## src/rtl/angle_reduce_if.sv

```systemverilog
// Request/result bundle for the tangent angle reducer.
// Latency: n/a (wiring only).
// Backpressure: none; the master must watch busy/done, since start is ignored while busy.
//
// Signals:
//   start        request pulse, sampled only while the reducer is idle
//   a            signed input angle, integer degrees
//   reduced_deg  signed equivalent tangent angle in [-90,90]
//   pole         reduced angle is +/-90 (tangent undefined)
//   error        input out of range (tied low unless range checking is built in)
//   busy         reducer is working on a request
//   done         one-cycle pulse when the result outputs are valid
interface angle_reduce_if #(
  parameter int INPUTOUTBIT = 16
) ();

  logic                          start;
  logic signed [INPUTOUTBIT-1:0] a;
  logic signed [INPUTOUTBIT-1:0] reduced_deg;
  logic                          pole;
  logic                          error;
  logic                          busy;
  logic                          done;

  modport master (
    output start,
    output a,
    input  reduced_deg,
    input  pole,
    input  error,
    input  busy,
    input  done
  );

  modport slave (
    input  start,
    input  a,
    output reduced_deg,
    output pole,
    output error,
    output busy,
    output done
  );

endinterface

```

## src/rtl/angle_reduce.sv

```systemverilog
// Reduces an integer-degree angle to the equivalent tangent angle in [-90,90].
// Latency: done k+4 cycles after start is sampled, where k = floor(|a|/180).
// Backpressure: start is ignored while busy; results hold until the next accepted start.
//
// Ports:
//   clk    single clock, rising edge
//   rst_n  asynchronous active-low reset
//   bus    angle_reduce_if.slave: start/a in; reduced_deg/pole/error/busy/done out
//
// Optional feature: define ANGLE_RANGE_CHECK_EN to reject inputs outside
// [-999,999]. Such inputs raise error with a zero result, and done arrives two
// cycles after start. Without the macro, error is tied low and every input
// is reduced. The worst case is a = -32768, at 186 cycles.
module angle_reduce #(
  parameter int INPUTOUTBIT = 16
) (
  input  logic          clk,
  input  logic          rst_n,
  angle_reduce_if.slave bus
);

  localparam int W  = INPUTOUTBIT;
  // One extra bit so that |-2^(W-1)| is representable without overflow.
  localparam int MW = INPUTOUTBIT + 1;

  localparam logic [MW-1:0] M180 = MW'(180);
  localparam logic [MW-1:0] M90  = MW'(90);
  localparam logic [W-1:0]  K180 = W'(180);
  localparam logic [W-1:0]  K0   = '0;

  typedef enum logic [1:0] {
    IDLE,
    LOAD,
    SUB,
    MAP
  } state_t;

  state_t                state;
  logic signed [W-1:0]   a_q;      // input latched on an accepted start
  logic                  neg_q;    // sign of the latched input
  logic [MW-1:0]         m_q;      // magnitude, folded down modulo 180
  logic signed [W-1:0]   red_q;
  logic                  pole_q;
  logic                  busy_q;
  logic                  done_q;

  // Magnitude of the latched input. It is computed in MW bits, so -32768 maps to +32768.
  logic [MW-1:0] a_ext;
  logic [MW-1:0] abs_a;
  assign a_ext = {a_q[W-1], a_q};
  assign abs_a = a_q[W-1] ? ((~a_ext) + MW'(1)) : a_ext;

  logic m_ge_180;
  logic m_gt_90;
  assign m_ge_180 = (m_q >= M180);
  assign m_gt_90  = (m_q >  M90);

  // In MAP, m < 180, so the low W bits carry the whole magnitude.
  logic [W-1:0] m_lo;
  assign m_lo = m_q[W-1:0];

  // The fold (m-180) and the sign negation are merged into a single subtract
  // against a constant, so each path holds one adder behind a 4:1 mux.
  //   a>=0, m<=90 :  m
  //   a>=0, m>90  :  m - 180
  //   a<0,  m<=90 : -m
  //   a<0,  m>90  :  180 - m
  logic [W-1:0] map_r;
  always_comb begin
    map_r = '0;
    unique case ({neg_q, m_gt_90})
      2'b00:   map_r = m_lo;
      2'b01:   map_r = m_lo - K180;
      2'b10:   map_r = K0 - m_lo;
      2'b11:   map_r = K180 - m_lo;
      default: map_r = '0;
    endcase
  end

`ifdef ANGLE_RANGE_CHECK_EN
  localparam logic signed [W-1:0] A_MAX = 999;
  localparam logic signed [W-1:0] A_MIN = -999;

  logic err_q;
  logic out_of_range;
  assign out_of_range = (a_q > A_MAX) || (a_q < A_MIN);
`endif

  always_ff @(posedge clk or negedge rst_n) begin
    if (!rst_n) begin
      state  <= IDLE;
      a_q    <= '0;
      neg_q  <= 1'b0;
      m_q    <= '0;
      red_q  <= '0;
      pole_q <= 1'b0;
      busy_q <= 1'b0;
      done_q <= 1'b0;
`ifdef ANGLE_RANGE_CHECK_EN
      err_q  <= 1'b0;
`endif
    end else begin
      done_q <= 1'b0;
      unique case (state)
        IDLE: begin
          if (bus.start) begin
            a_q    <= bus.a;
            busy_q <= 1'b1;
            state  <= LOAD;
`ifdef ANGLE_RANGE_CHECK_EN
            err_q  <= 1'b0;
`endif
          end
        end

        LOAD: begin
          neg_q <= a_q[W-1];
          m_q   <= abs_a;
`ifdef ANGLE_RANGE_CHECK_EN
          if (out_of_range) begin
            // Reject the input without reducing it; SUB and MAP are skipped.
            err_q  <= 1'b1;
            red_q  <= '0;
            pole_q <= 1'b0;
            done_q <= 1'b1;
            busy_q <= 1'b0;
            state  <= IDLE;
          end else begin
            state  <= SUB;
          end
`else
          state <= SUB;
`endif
        end

        SUB: begin
          // One subtraction of 180 per cycle, repeated until m < 180.
          if (m_ge_180) begin
            m_q <= m_q - M180;
          end else begin
            state <= MAP;
          end
        end

        MAP: begin
          red_q  <= map_r;
          // |r| == 90 exactly when the folded magnitude is 90.
          pole_q <= (m_q == M90);
          done_q <= 1'b1;
          busy_q <= 1'b0;
          state  <= IDLE;
        end

        default: begin
          busy_q <= 1'b0;
          state  <= IDLE;
        end
      endcase
    end
  end

  assign bus.reduced_deg = red_q;
  assign bus.pole        = pole_q;
  assign bus.busy        = busy_q;
  assign bus.done        = done_q;
`ifdef ANGLE_RANGE_CHECK_EN
  assign bus.error       = err_q;
`else
  assign bus.error       = 1'b0;
`endif

endmodule

```

## src/flat_wrapper.sv

```systemverilog
// flat-port wrapper written by rule: the top's interface ports become plain ports
module angle_reduce_flat 
#(
  parameter int INPUTOUTBIT = 16
)
  (clk, rst_n, bus_start, bus_a, bus_reduced_deg, bus_pole, bus_error, bus_busy, bus_done);
  angle_reduce_if #(.INPUTOUTBIT(INPUTOUTBIT)) bus_i ();
  input  logic clk;
  input  logic rst_n;
  input wire logic [$bits(bus_i.start)-1:0] bus_start;
  input wire logic [$bits(bus_i.a)-1:0] bus_a;
  output wire logic [$bits(bus_i.reduced_deg)-1:0] bus_reduced_deg;
  output wire logic [$bits(bus_i.pole)-1:0] bus_pole;
  output wire logic [$bits(bus_i.error)-1:0] bus_error;
  output wire logic [$bits(bus_i.busy)-1:0] bus_busy;
  output wire logic [$bits(bus_i.done)-1:0] bus_done;
  assign bus_i.start = bus_start;
  assign bus_i.a = bus_a;
  assign bus_reduced_deg = bus_i.reduced_deg;
  assign bus_pole = bus_i.pole;
  assign bus_error = bus_i.error;
  assign bus_busy = bus_i.busy;
  assign bus_done = bus_i.done;
  angle_reduce #(.INPUTOUTBIT(INPUTOUTBIT)) u_core (.clk(clk), .rst_n(rst_n), .bus(bus_i));
endmodule
```

## config.mk

```make
export PLATFORM = asap7
export DESIGN_NAME = angle_reduce_flat
export DESIGN_NICKNAME = d
export VERILOG_FILES = /design/src/rtl/angle_reduce_if.sv /design/src/rtl/angle_reduce.sv /design/src/flat_wrapper.sv
export SDC_FILE = /design/constraint.sdc
export NUM_CORES = 1
export LEC_CHECK = 0
export BUFFER_PORTS_ARGS = -buffer_cell BUFx3_ASAP7_75t_R
export CORE_ASPECT_RATIO = 1.5
export CORE_MARGIN = 0.75
export CORE_UTILIZATION = 45
export CORNER = BC
export CTS_CLUSTER_SIZE = 8
export DETAILED_ROUTE_END_ITERATION = 6
export PLACE_DENSITY = 0.65
export SYNTH_ARGS = -nofsm -noshare
export SYNTH_HDL_FRONTEND = slang
export SYNTH_SLANG_ARGS = --single-unit
```

## constraint.sdc

```tcl
# times in ps, capacitances in fF
create_clock -name clk -period 480 [get_ports clk]
set_input_delay 72 -clock clk [delete_from_list [all_inputs] [get_ports clk]]
set_output_delay 72 -clock clk [all_outputs]
set_load 1 [all_outputs]
```

==> flow_results.org, run 1 <==
** Logic synthesis
- Yosys cell types :: 40
- After synthesis the cells add up to 55.27 µm².
- The most used flip-flop cell after synthesis is DFFASRHQNx1.
- Synthesized instance count :: 418
- Synthesis inferred 55 register bits.
- In the synthesized netlist the async set-or-reset flop fraction comes to 100.0%.
- For this run, the number of Yosys warnings is 1.
- Averaged over all synthesized cells, the footprint is 0.1322 µm².
- Sequential-to-total area share from yosys stat :: 37.72%

** Finish
- Counting the fill cells in the layout gives 706.
- Multi-input combinational cell area :: 29.57 µm²
- Number of antenna diodes :: 0
- In the final layout, flip-flops and latches occupy 20.85 µm².
- Nets@finish :: 500
- Proportion of layout cells with a drive suffix above 1 :: 25.31%
- Cell area after layout :: 61.80 µm²
- Most frequent cells in the layout :: DFFASRHQNx1 (55), TIEHIx1 (55), AO21x1 (54), INVx1 (44), BUFx3 (37)
- Area growth syn-to-layout :: 11.82%

** Drt
- Once detail routing completed, the nets flagged for antenna violations numbered 0.
- Detailed-route via count :: 3889
- Via density per instance :: 6.682
- First-iteration detailed-routing DRC count :: 109
- After detailed routing, the number of remaining DRC violations is 0.
- The final layout contains routed wiring with a total length of 1.009 mm.
- Wire per inst :: 1.734 µm
- First-pass iteration count of the detailed router :: 4

** Setup path
- CP Data Arrival Time :: 377 ps
- Among all stages on the critical path, the largest delay is contributed by DFFASRHQNx1.
- The critical path is of the reg2reg type.
- Kind of cell adding the most delay to the critical path :: compound AO/OA/AOI/OAI gates
- Critical path endpoint category :: flip-flop
- The number of buffers and inverters on the critical path is 0.
- Ordered list of cells on the worst path :: AND4x2 -> AND4x1 -> AO32x1 -> NOR2x2 -> AO32x1 -> OR2x2 -> OA211x2 -> AOI21x1
- At the worst endpoint, the required time is 511 ps.
- CP dominant cell by count :: AO32x1
- Worst stage delay on the critical path :: 68 ps
- Maximum fanout count along the critical path :: 19
- Startpoint types :: flip-flop

** Power and ir drop
- VDD sags by at most 4259 µV.
- The design draws 0.001234 W.
- Dividing total power by cell area gives a power density of 19970 nW/µm².
- Leakage dissipation :: 30.69 nW

** Floorplan
- I/O pin count :: 39
- Row generation in the floorplan step produced 50 rows.
- The initial utilization of the core area, before any placement, comes to 45.40%.
- The die is 10.55 µm wide.
- The die covers 159.0 µm².
- Measured along the y axis, the die boundary spans 15.07 µm.
- Core region area :: 121.7 µm²

** Timing
- Number of hold violations in the final report :: 0
- Number of max-slew violations in the final report :: 0
- After routing, the total negative slack on setup checks comes to 0 ps.
- At the pin with the least slew margin, the transition time is 211.1 ps.
- Between clock sinks in the finished design, the worst skew comes to 4.464 ps.
- Final-report setup violation count :: 0
- Rel. slew slack :: 34.02%
- Final min period :: 345.9 ps
- Setup repair after global routing left no endpoint under its margin.
- Based on the critical path, the design can be clocked at up to 2891 MHz.
- Of the available clock period, the critical path in the final layout requires 72.06%.

** Hold path
- In this run the worst hold path is classified as in2reg.

** GRT
- Global router's overall resource usage :: 8.000%
- Maximum number of pins on one net before global-route repair :: 56
- Summed over all layers, the global routing overflow is 0.
- Vias in the first global route :: 3609
- The first global-routing pass estimated 1.667 mm of wire.

** CTS
- TritonCTS built the clock tree.
- H-tree depth :: 2
- The later pin in the worst-skew pair is clocked with a latency of 46 ps.
- Max Root-Sink Buffers :: 2
- Clock root cell :: BUFx4
- TritonCTS created 5 clock buffers.
- Clock-pin slew was measured on the worst setup and hold paths at 25 ps.
- Post-CTS timing repair inserted 0 buffers for setup.
- Post-CTS repair changed the size of 0 cells.
- TritonCTS Sinks :: 55
- For this design, the CTS-stage hold fixing added 0 buffers.

** Placement
- Total cell area at the placement stage :: 60.94 µm²
- At the end of routability-driven placement, the weighted congestion stood at 0.6172.
- Port-buffer cells :: 37
- Detailed Place HPWL :: 757.3 µm

** Outcome
- Result of the run :: complete, no violations

** Flow run
- Max-cap violations in this run came to 0.
==> final timing paths <==
path,endpoint,depth (start not counted),slack (ps),start
worst max register to register,u_core.bus.reduced_deg[7],8,134,u_core.m_q[8]
worst max-delay path,u_core.bus.reduced_deg[7],8,134,u_core.m_q[8]
worst min register to register,u_core.bus.reduced_deg[9],1,39,u_core.bus.reduced_deg[9]
worst min-delay path,u_core.a_q[10],2,35,bus_a[10]
min in group asynchronous,u_core.bus.reduced_deg[2],1,42,rst_n
max in group asynchronous,u_core.a_q[5],1,406,rst_n
==> worst reg2reg max path, delay by kind of cell, from the launching register on <==
| family | cells | stage delay [ps] |
|---|---|---|
| and+or+nand+nor | 4 | 115 |
| AOI/OAI and AO/OA | 4 | 150 |
| DFF | 1 | 68 |
==> kinds of logic after synthesis <==
group / share of synthesized area, %
compound gates: 26.43
simple gates: 20.68
buf+inv: 8.626
flops: 37.72
xor+xnor: 6.146
other cells: 0.1583
fa+ha+maj: 0.2374
==> stage by stage <==
stage | utilization (%) | setup WS [ps] | hold slack, ps | cells
final | 50.77 | 134.1 | 34.62 | 582
after global routing | 50.77 | 125.4 | 33.93 | 582
after CTS | 50.77 | 136.9 | 35.00 | 582
after detailed placement | 50.06 | 140.8 | 39.00 | 574
after global placement | 50.06 | 144.4 | 38.32 | 574
after floorplan | - | 212.6 | 37.23 | 472
==> synthesized netlist by cell type (all sizes together), types with 6 or more instances <==
cell type | instances | area, µm²
OA211 | 12 | 1.400
DFFASRHQN | 55 | 20.85
AND2 | 13 | 1.137
OR3 | 17 | 1.487
OAI21 | 18 | 2.100
AOI21 | 8 | 0.9331
AND4 | 15 | 1.545
NAND2 | 16 | 1.458
AO21 | 54 | 4.724
AND3 | 23 | 2.027
AO221 | 7 | 1.021
OA21 | 19 | 1.939
NOR2 | 26 | 2.333
INV | 44 | 1.925
BUF | 35 | 2.843
OR2 | 7 | 0.6124
XNOR2 | 16 | 2.581
AO32 | 6 | 0.6998
==> final cells by class <==
class	count	share of cell area (%)
clock buffer	7	1.227
timing repair buffer	37	5.237
tie	56	3.963
sequential	55	33.73
inverter	44	3.114
multi-input combinational	282	47.84
clock inverter	1	0.1651
tap	100	4.718
==> report_power, final <==
group / leakage [nW] / internal [W] / switching [W]
sequential: 6.41 / 0.000290 / 0.000146
clock: 0.658 / 0.0000390 / 0.0000555
combinational: 23.6 / 0.000396 / 0.000308
total: 30.7 / 0.000725 / 0.000509
==> sequential cells by signal, indices dropped and copies added (netlist names) <==
name and flops:
u_core.a_q 16, u_core.bus.reduced_deg 16, u_core.m_q 17, u_core.bus.pole 1
u_core.bus.busy 1, u_core.neg_q 1, u_core.state 2, u_core.bus.done 1
==> routing by layer <==
layer	track usage [%]	wire [µm]	vias to the layer above
M7	0	0	-
M4	1.410	71	29
M6	0	0	0
M1	-	-	1517
M5	2.513	31	0
M3	17.84	550	214
M2	16.80	356	2129
Power figures use the tool's default switching activity.
==> run 2, diff against run 1 <==
==> constraint.sdc (replaced) <==
# times in ps, capacitances in fF
create_clock -name clk -period 330 [get_ports clk]
set_input_delay 49.5 -clock clk [delete_from_list [all_inputs] [get_ports clk]]
set_output_delay 49.5 -clock clk [all_outputs]
set_load 1 [all_outputs]
==> flow_results.org, run 2 (synthesis gave the netlist of run 1 again) <==
** Outcome
- Result of the run :: complete, no violations

** Finish
- The number of flip-flops in the largest register came to 17 (unchanged).
- Number of antenna diodes :: 0 (unchanged)
- Top register by number of flip-flops :: u_core.m_q
- Nets@finish :: 513 (+2.6%)
- Cell area after layout :: 63.09 µm² (+2.1%)
- The core utilization of the finished layout was 51.82% (+1.1 points).
- Relative to the synthesized area, the layout overhead comes to 14.14%.
- Proportion of layout cells with a drive suffix above 1 :: 27.27% (+2.0 points)
- The library cells used most frequently in the layout, excluding fill and tap cells, are DFFASRHQNx1 (55), TIEHIx1 (55), AO21x1 (54), BUFx3 (49), INVx1 (44).

** Timing
- Unrepaired setup endpoints after global routing :: false
- The fmax came to 3287 MHz (+14%).
- The shortest clock period the worst path allows after layout is 304.2 ps (-41.70 ps).
- The final cycle utilization of the critical path is 92.18% (+20 points).
- Number of max-slew violations in the final report :: 0 (unchanged)
- Rel. slew slack :: 60.96% (+27 points)
- The count of endpoints failing hold in the final timing report is 0 (unchanged).
- The slew at the pin closest to its max-slew limit came to 124.9 ps (-86.20 ps).
- The setup total negative slack was 0 ps (unchanged).
- The final clock skew was 4.538 ps (+0.07427 ps).
- Final-report setup violation count :: 0 (unchanged)
- Worst hold slack after final layout :: 11.36 ps (-23.26 ps)

** Setup path
- Ordered list of cells on the worst path :: AND4x2 -> AND4x1 -> AO32x1 -> BUFx3 -> INVx1 -> MAJx2 -> AO21x1 -> XNOR2x2 -> OA21x2
- The worst register-to-register path begins at u_core.m_q[10].
- Worst reg2reg setup slack :: 26 ps (-108 ps)
- WP data required :: 363 ps (-147 ps)
- The slowest stage of the critical path is the DFFASRHQNx1 cell.
- The number of buffer and inverter stages on the critical path was 2 (+2).
- By startpoint and endpoint, the worst setup path is classified as reg2reg.
- Launch point of the critical path :: u_core.m_q[10]
- Total number of cells along the worst setup path :: 9 (+1)
- The critical path ends at u_core.bus.reduced_deg[3].
- Critical path endpoint category :: flip-flop
- Worst stage delay on the critical path :: 63 ps (-5 ps)
- The worst reg-to-reg path cell count is 9 (+1).
- The endpoint arrival time on the critical path is 338 ps (-39 ps).
- Among cell families on the critical path, the largest total delay comes from compound AO/OA/AOI/OAI gates.
- The largest fanout on the critical path came to 14 (-5).
- In this run the critical register-to-register path is captured at u_core.bus.reduced_deg[3].
- Startpoint types :: flip-flop

** Floorplan
- The row count was 50 (unchanged).
- The initial cell density of the core came to 45.40% (unchanged).
- Die outline area :: 159.0 µm² (unchanged)
- Height of the die :: 15.07 µm (unchanged)
- The floorplan die width was 10.55 µm (unchanged).
- The number of top-level design ports is 39 (unchanged).
- Core region area :: 121.7 µm² (unchanged)

** GRT
- Global router's overall resource usage :: 8.321% (+0.32 points)
- Vias in the first global route :: 3676 (+1.9%)
- The wire length of the first global-routing pass was 1.725 mm (+3.5%).
- Maximum number of pins on one net before global-route repair :: 56 (unchanged)
- Residual overflow from global routing :: 0 (unchanged)

** CTS
- The clock transition at the register clock pins on the worst setup and hold paths after CTS came to 25 ps (about the same).
- Clock root cell :: BUFx4
- The sink count of the clock tree came to 55 (unchanged).
- The post-CTS repair timing setup buffer count was 0 (unchanged).
- Post-cts gate resize count :: 0 (unchanged)
- The buffer depth of the longest clock path was 2 (unchanged).
- Hold-fix buffers, CTS :: 0 (unchanged)
- H-tree depth :: 2 (unchanged)
- Number of buffers created by CTS :: 5 (unchanged)
- Skew-Pair Late Insertion Delay :: 47 ps (about the same)
- TritonCTS built the clock tree.

** Drt
- The iteration count of the initial detailed-routing pass is 5 (+1).
- Wire per inst :: 1.743 µm (+0.53%)
- The DRC marker count from the first detailed-route iteration was 61 (-44%).
- Remaining routing DRC violations :: 0 (unchanged)
- Via density per instance :: 6.553 (-1.9%)
- The via count came to 3899 (+0.26%).
- The post-route antenna net violation count is 0 (unchanged).
- Total Routed Length :: 1.037 mm (+2.8%)

** Power and ir drop
- Leakage dissipation :: 31.87 nW (+3.8%)
- Worst VDD drop :: 5611 µV (+32%)
- The cell area power density is 29170 nW/µm² (+46%).

** Flow run
- Max-capacitance violation count :: 0 (unchanged)

** Placement
- The routability congestion estimate from global placement was 0.5993 (-2.9%).
- Total cell area at the placement stage :: 62.14 µm² (+2.0%)
- Port-buffer cells :: 37 (unchanged)
- The total half-perimeter wirelength after legalization and detailed placement is 799.5 µm (+5.6%).

** Hold path
- Type of the most critical hold path :: in2reg
==> run 2: where the power goes <==
group          internal (W)  switching, W  total, W
sequential         0.000421      0.000167  0.000588
combinational      0.000598      0.000504   0.00110
clock             0.0000624     0.0000875  0.000150
==> run 2: how the worst min path moves through the flow <==
stage                                      endpoint  cells past startpoint                       from  slack (ps)
after global placement    u_core.bus.reduced_deg[9]                      1  u_core.bus.reduced_deg[9]          38
after floorplan                       u_core.a_q[0]                      0                      rst_n          33
after detailed placement  u_core.bus.reduced_deg[9]                      1  u_core.bus.reduced_deg[9]          39
final                                u_core.a_q[10]                      2                  bus_a[10]          11
after CTS                            u_core.a_q[10]                      2                  bus_a[10]          11
after global routing                 u_core.a_q[15]                      2                  bus_a[15]           9
==> run 2: layout make-up <==
| class | count | area, µm² |
|---|---|---|
| fill | 660 | 58.66 |
| multi-input combinational | 282 | 29.57 |
| inverter | 44 | 1.925 |
| clock buffer | 6 | 0.7436 |
| tie | 56 | 2.449 |
| sequential | 55 | 20.85 |
| timing repair buffer | 50 | 4.432 |
| clock inverter | 2 | 0.2041 |
| tap | 100 | 2.916 |
==> run 2: through the flow <==
| step | cells | total power (W) | setup slack [ps] |
|---|---|---|---|
| 2_1_floorplan | 472 | 0.001561 | 62.58 |
| 3_3_place_gp | 587 | 0.001690 | 37.90 |
| 3_5_place_dp | 587 | 0.001697 | 33.19 |
| 4_1_cts | 595 | 0.001845 | 29.00 |
| 5_1_grt | 595 | 0.001913 | 19.22 |
| 6_report | 595 | 0.001841 | 25.80 |
==> run 2: worst reg2reg max path, delay by kind of cell, from the launching register on <==
family	cells	stage delay, ps
adders and majority gates	1	26
AOI/OAI and AO/OA	3	66
DFF	1	63
and+or+nand+nor	2	64
buffers and inverters	2	53
xor gates and xnor gates	1	21
==> run 2: metal layers <==
layer / vias to the layer above / wire length (µm) / GRT usage [%]
M4: 23 / 58 / 1.435
M3: 153 / 571 / 18.82
M1: 1542 / - / -
M5: 0 / 27 / 2.409
M6: 0 / 0 / 0
M2: 2181 / 379 / 17.36
M7: - / 0 / 0
==> run 3, diff against run 2 <==
--- a/config.mk
+++ b/config.mk
@@ -12,7 +12,9 @@
 export CORNER = BC
 export CTS_CLUSTER_SIZE = 8
 export DETAILED_ROUTE_END_ITERATION = 6
+export MAX_ROUTING_LAYER = M5
 export PLACE_DENSITY = 0.65
+export SLEW_MARGIN = 20
 export SYNTH_ARGS = -nofsm -noshare
 export SYNTH_HDL_FRONTEND = slang
 export SYNTH_SLANG_ARGS = --single-unit
==> flow_results.org, run 3 (synthesis gave the netlist of run 1 again) <==
** GRT
- Vias in the first global route :: 3677 (+0.027%)
- Global router's overall resource usage :: 10.90% (+2.6 points)
- Maximum number of pins on one net before global-route repair :: 56 (unchanged)
- The residual overflow from global routing came to 0 (unchanged).
- The wire length of the first global-routing pass is 1.732 mm (+0.41%).

** Setup path
- Slowest library cell on the worst path :: DFFASRHQNx1
- The number of buffer and inverter stages on the critical path is 2 (unchanged).
- Startpoint types :: flip-flop
- Traced cell by cell, the critical path runs through AND4x2 -> AND4x1 -> AO32x1 -> BUFx3 -> INVx1 -> MAJx2 -> AO21x1 -> XNOR2x2 -> OA21x2.
- The largest fanout on the critical path was 14 (unchanged).
- WP data required :: 362 ps (about the same)
- CP Data Arrival Time :: 334 ps (-3 ps)
- Worst stage delay on the critical path :: 62 ps (about the same)
- Critical path endpoint category :: flip-flop
- Kind of cell adding the most delay to the critical path :: compound AO/OA/AOI/OAI gates
- Critical path type :: reg2reg

** CTS
- TritonCTS Sinks :: 55 (unchanged)
- Number of buffers created by CTS :: 5 (unchanged)
- Clock-pin slew of the registers on the worst-case setup and hold paths :: 23 ps (-2 ps)
- Hold-fix buffers, CTS :: 0 (unchanged)
- TritonCTS built the clock tree.
- The count of instances resized after the clock tree is built is 0 (unchanged).
- Skew-Pair Late Insertion Delay :: 45 ps (about the same)
- The number of levels the H-tree was split into is 2 (unchanged).
- The buffer depth of the longest clock path was 2 (unchanged).
- The post-CTS repair timing setup buffer count is 0 (unchanged).
- Clock root cell :: BUFx4

** Timing
- Total Negative Setup Slacks :: 0 ps (unchanged)
- Setup repair after global routing left no endpoint under its margin.
- Number of hold violations in the final report :: 0 (unchanged)
- Clock skew after layout :: 3.277 ps (-1.261 ps)
- Slew at the pin with the worst max-slew slack :: 124.3 ps (-0.6378 ps)
- The shortest clock period the worst path allows after layout was 302.0 ps (-2.190 ps).
- The headroom to the max-slew limit came to 61.16% (+0.20 points).
- Highest attainable clock frequency :: 3311 MHz (+0.73%)
- The final hold slack is 12.69 ps (+1.336 ps).
- The number of slew-limit violations in the final report is 0 (unchanged).
- Final-report setup violation count :: 0 (unchanged)
- Period utilization :: 91.52% (-0.66 points)

** Power and ir drop
- The peak ir drop on the vdd network was 6204 µV (+11%).
- Leakage dissipation :: 31.62 nW (-0.78%)
- The cell area power density is 28910 nW/µm² (-0.91%).

** Drt
- Number of nets with antenna violations after routing :: 0 (unchanged)
- The iteration count of the initial detailed-routing pass was 4 (-1).
- The DRC marker count from the first detailed-route iteration came to 99 (+62%).
- The remaining routing DRC violations was 0 (unchanged).
- Via density per instance :: 6.676 (+1.9%)
- The via count is 3972 (+1.9%).
- The total routed wirelength is 1.047 mm (+0.96%).
- Wire per inst :: 1.760 µm (+0.96%)

** Hold path
- Type of the most critical hold path :: in2reg

** Finish
- Counting flops per register, the top entry is u_core.m_q.
- Most frequent cells in the layout :: DFFASRHQNx1 (55), TIEHIx1 (55), AO21x1 (54), BUFx3 (49), INVx1 (44)
- Proportion of layout cells with a drive suffix above 1 :: 27.27% (unchanged)
- Area growth syn-to-layout :: 13.74%
- Nets@finish :: 513 (unchanged)
- Number of inserted filler cells in the final layout :: 681 (+3.2%)
- Number of antenna diodes :: 0 (unchanged)
- Largest register FFs :: 17 (unchanged)
- Post-route core utilization :: 51.64% (-0.18 points)

** Floorplan
- The initial cell density of the core was 45.40% (unchanged).
- Total number of placement rows :: 50 (unchanged)
- The placeable core region was 121.7 µm² (unchanged).
- The floorplan die width came to 10.55 µm (unchanged).
- Die outline area :: 159.0 µm² (unchanged)
- The height of the die came to 15.07 µm (unchanged).
- The number of top-level design ports is 39 (unchanged).

** Placement
- Detailed Place HPWL :: 805 µm (+0.69%)
- Port-buffer cells :: 37 (unchanged)
- GP Congestion :: 0.6748 (+13%)

** Outcome
- Result of the run :: complete, no violations

** Flow run
- Max-capacitance violation count :: 0 (unchanged)
[run 3: where the power goes]
part | internal (W) | switching (W)
combinational | 0.000598 | 0.000505
sequential | 0.000421 | 0.000167
clock | 0.0000440 | 0.0000828
total | 0.00106 | 0.000755
[run 3: per-layer routing]
layer,routed length (µm),GRT usage [%],vias up
M7,0,-,-
M6,0,-,0
M2,379,17.23,2221
M1,-,-,1542
M3,583,19.29,180
M4,58,1.512,29
M5,26,2.150,0
[run 3: through the flow]
step                setup slack, ps  instances  area (µm²)  total power [W]
floorplan                     62.58        472       57.63         0.001561
global placement              37.82        587       62.14         0.001690
detailed placement            34.75        587       62.14         0.001697
CTS                           31.37        595       62.87         0.001820
global route                  22.87        595       62.87         0.001888
finish                        28.00        595       62.87         0.001817
[run 3: worst register-to-register path, stage delays in order (launching register included)]
cell,delay [ps]
DFFASRHQNx1,62
AND4x2,38
AND4x1,25
AO32x1,36
BUFx3,31
INVx1,21
MAJx2,26
AO21x1,15
XNOR2x2,21
OA21x2,14
[run 3: final timing paths]
| path | from | cells past startpoint | end | slack (ps) |
|---|---|---|---|---|
| setup / recovery | u_core.m_q[10] | 9 | u_core.bus.reduced_deg[3] | 28 |
| hold / removal | bus_a[15] | 2 | u_core.a_q[15] | 13 |
| setup reg to reg | u_core.m_q[10] | 9 | u_core.bus.reduced_deg[3] | 28 |
| hold reg to reg | u_core.bus.reduced_deg[9] | 1 | u_core.bus.reduced_deg[9] | 38 |
| max in group asynchronous | rst_n | 1 | u_core.m_q[10] | 283 |
| min in group asynchronous | rst_n | 1 | u_core.bus.reduced_deg[4] | 21 |
[run 3: layout make-up]
cell class                      count  area [µm²]  area share (%)
Tap cell                          100       2.916           4.638
Timing Repair Buffer               50       4.432           7.050
Sequential cell                    55       20.85           33.16
Clock inverter                      2      0.1458          0.2319
Multi-Input combinational cell    282       29.57           47.03
Tie cell                           56       2.449           3.896
Clock buffer                        6      0.5832          0.9276
Inverter                           44       1.925           3.061
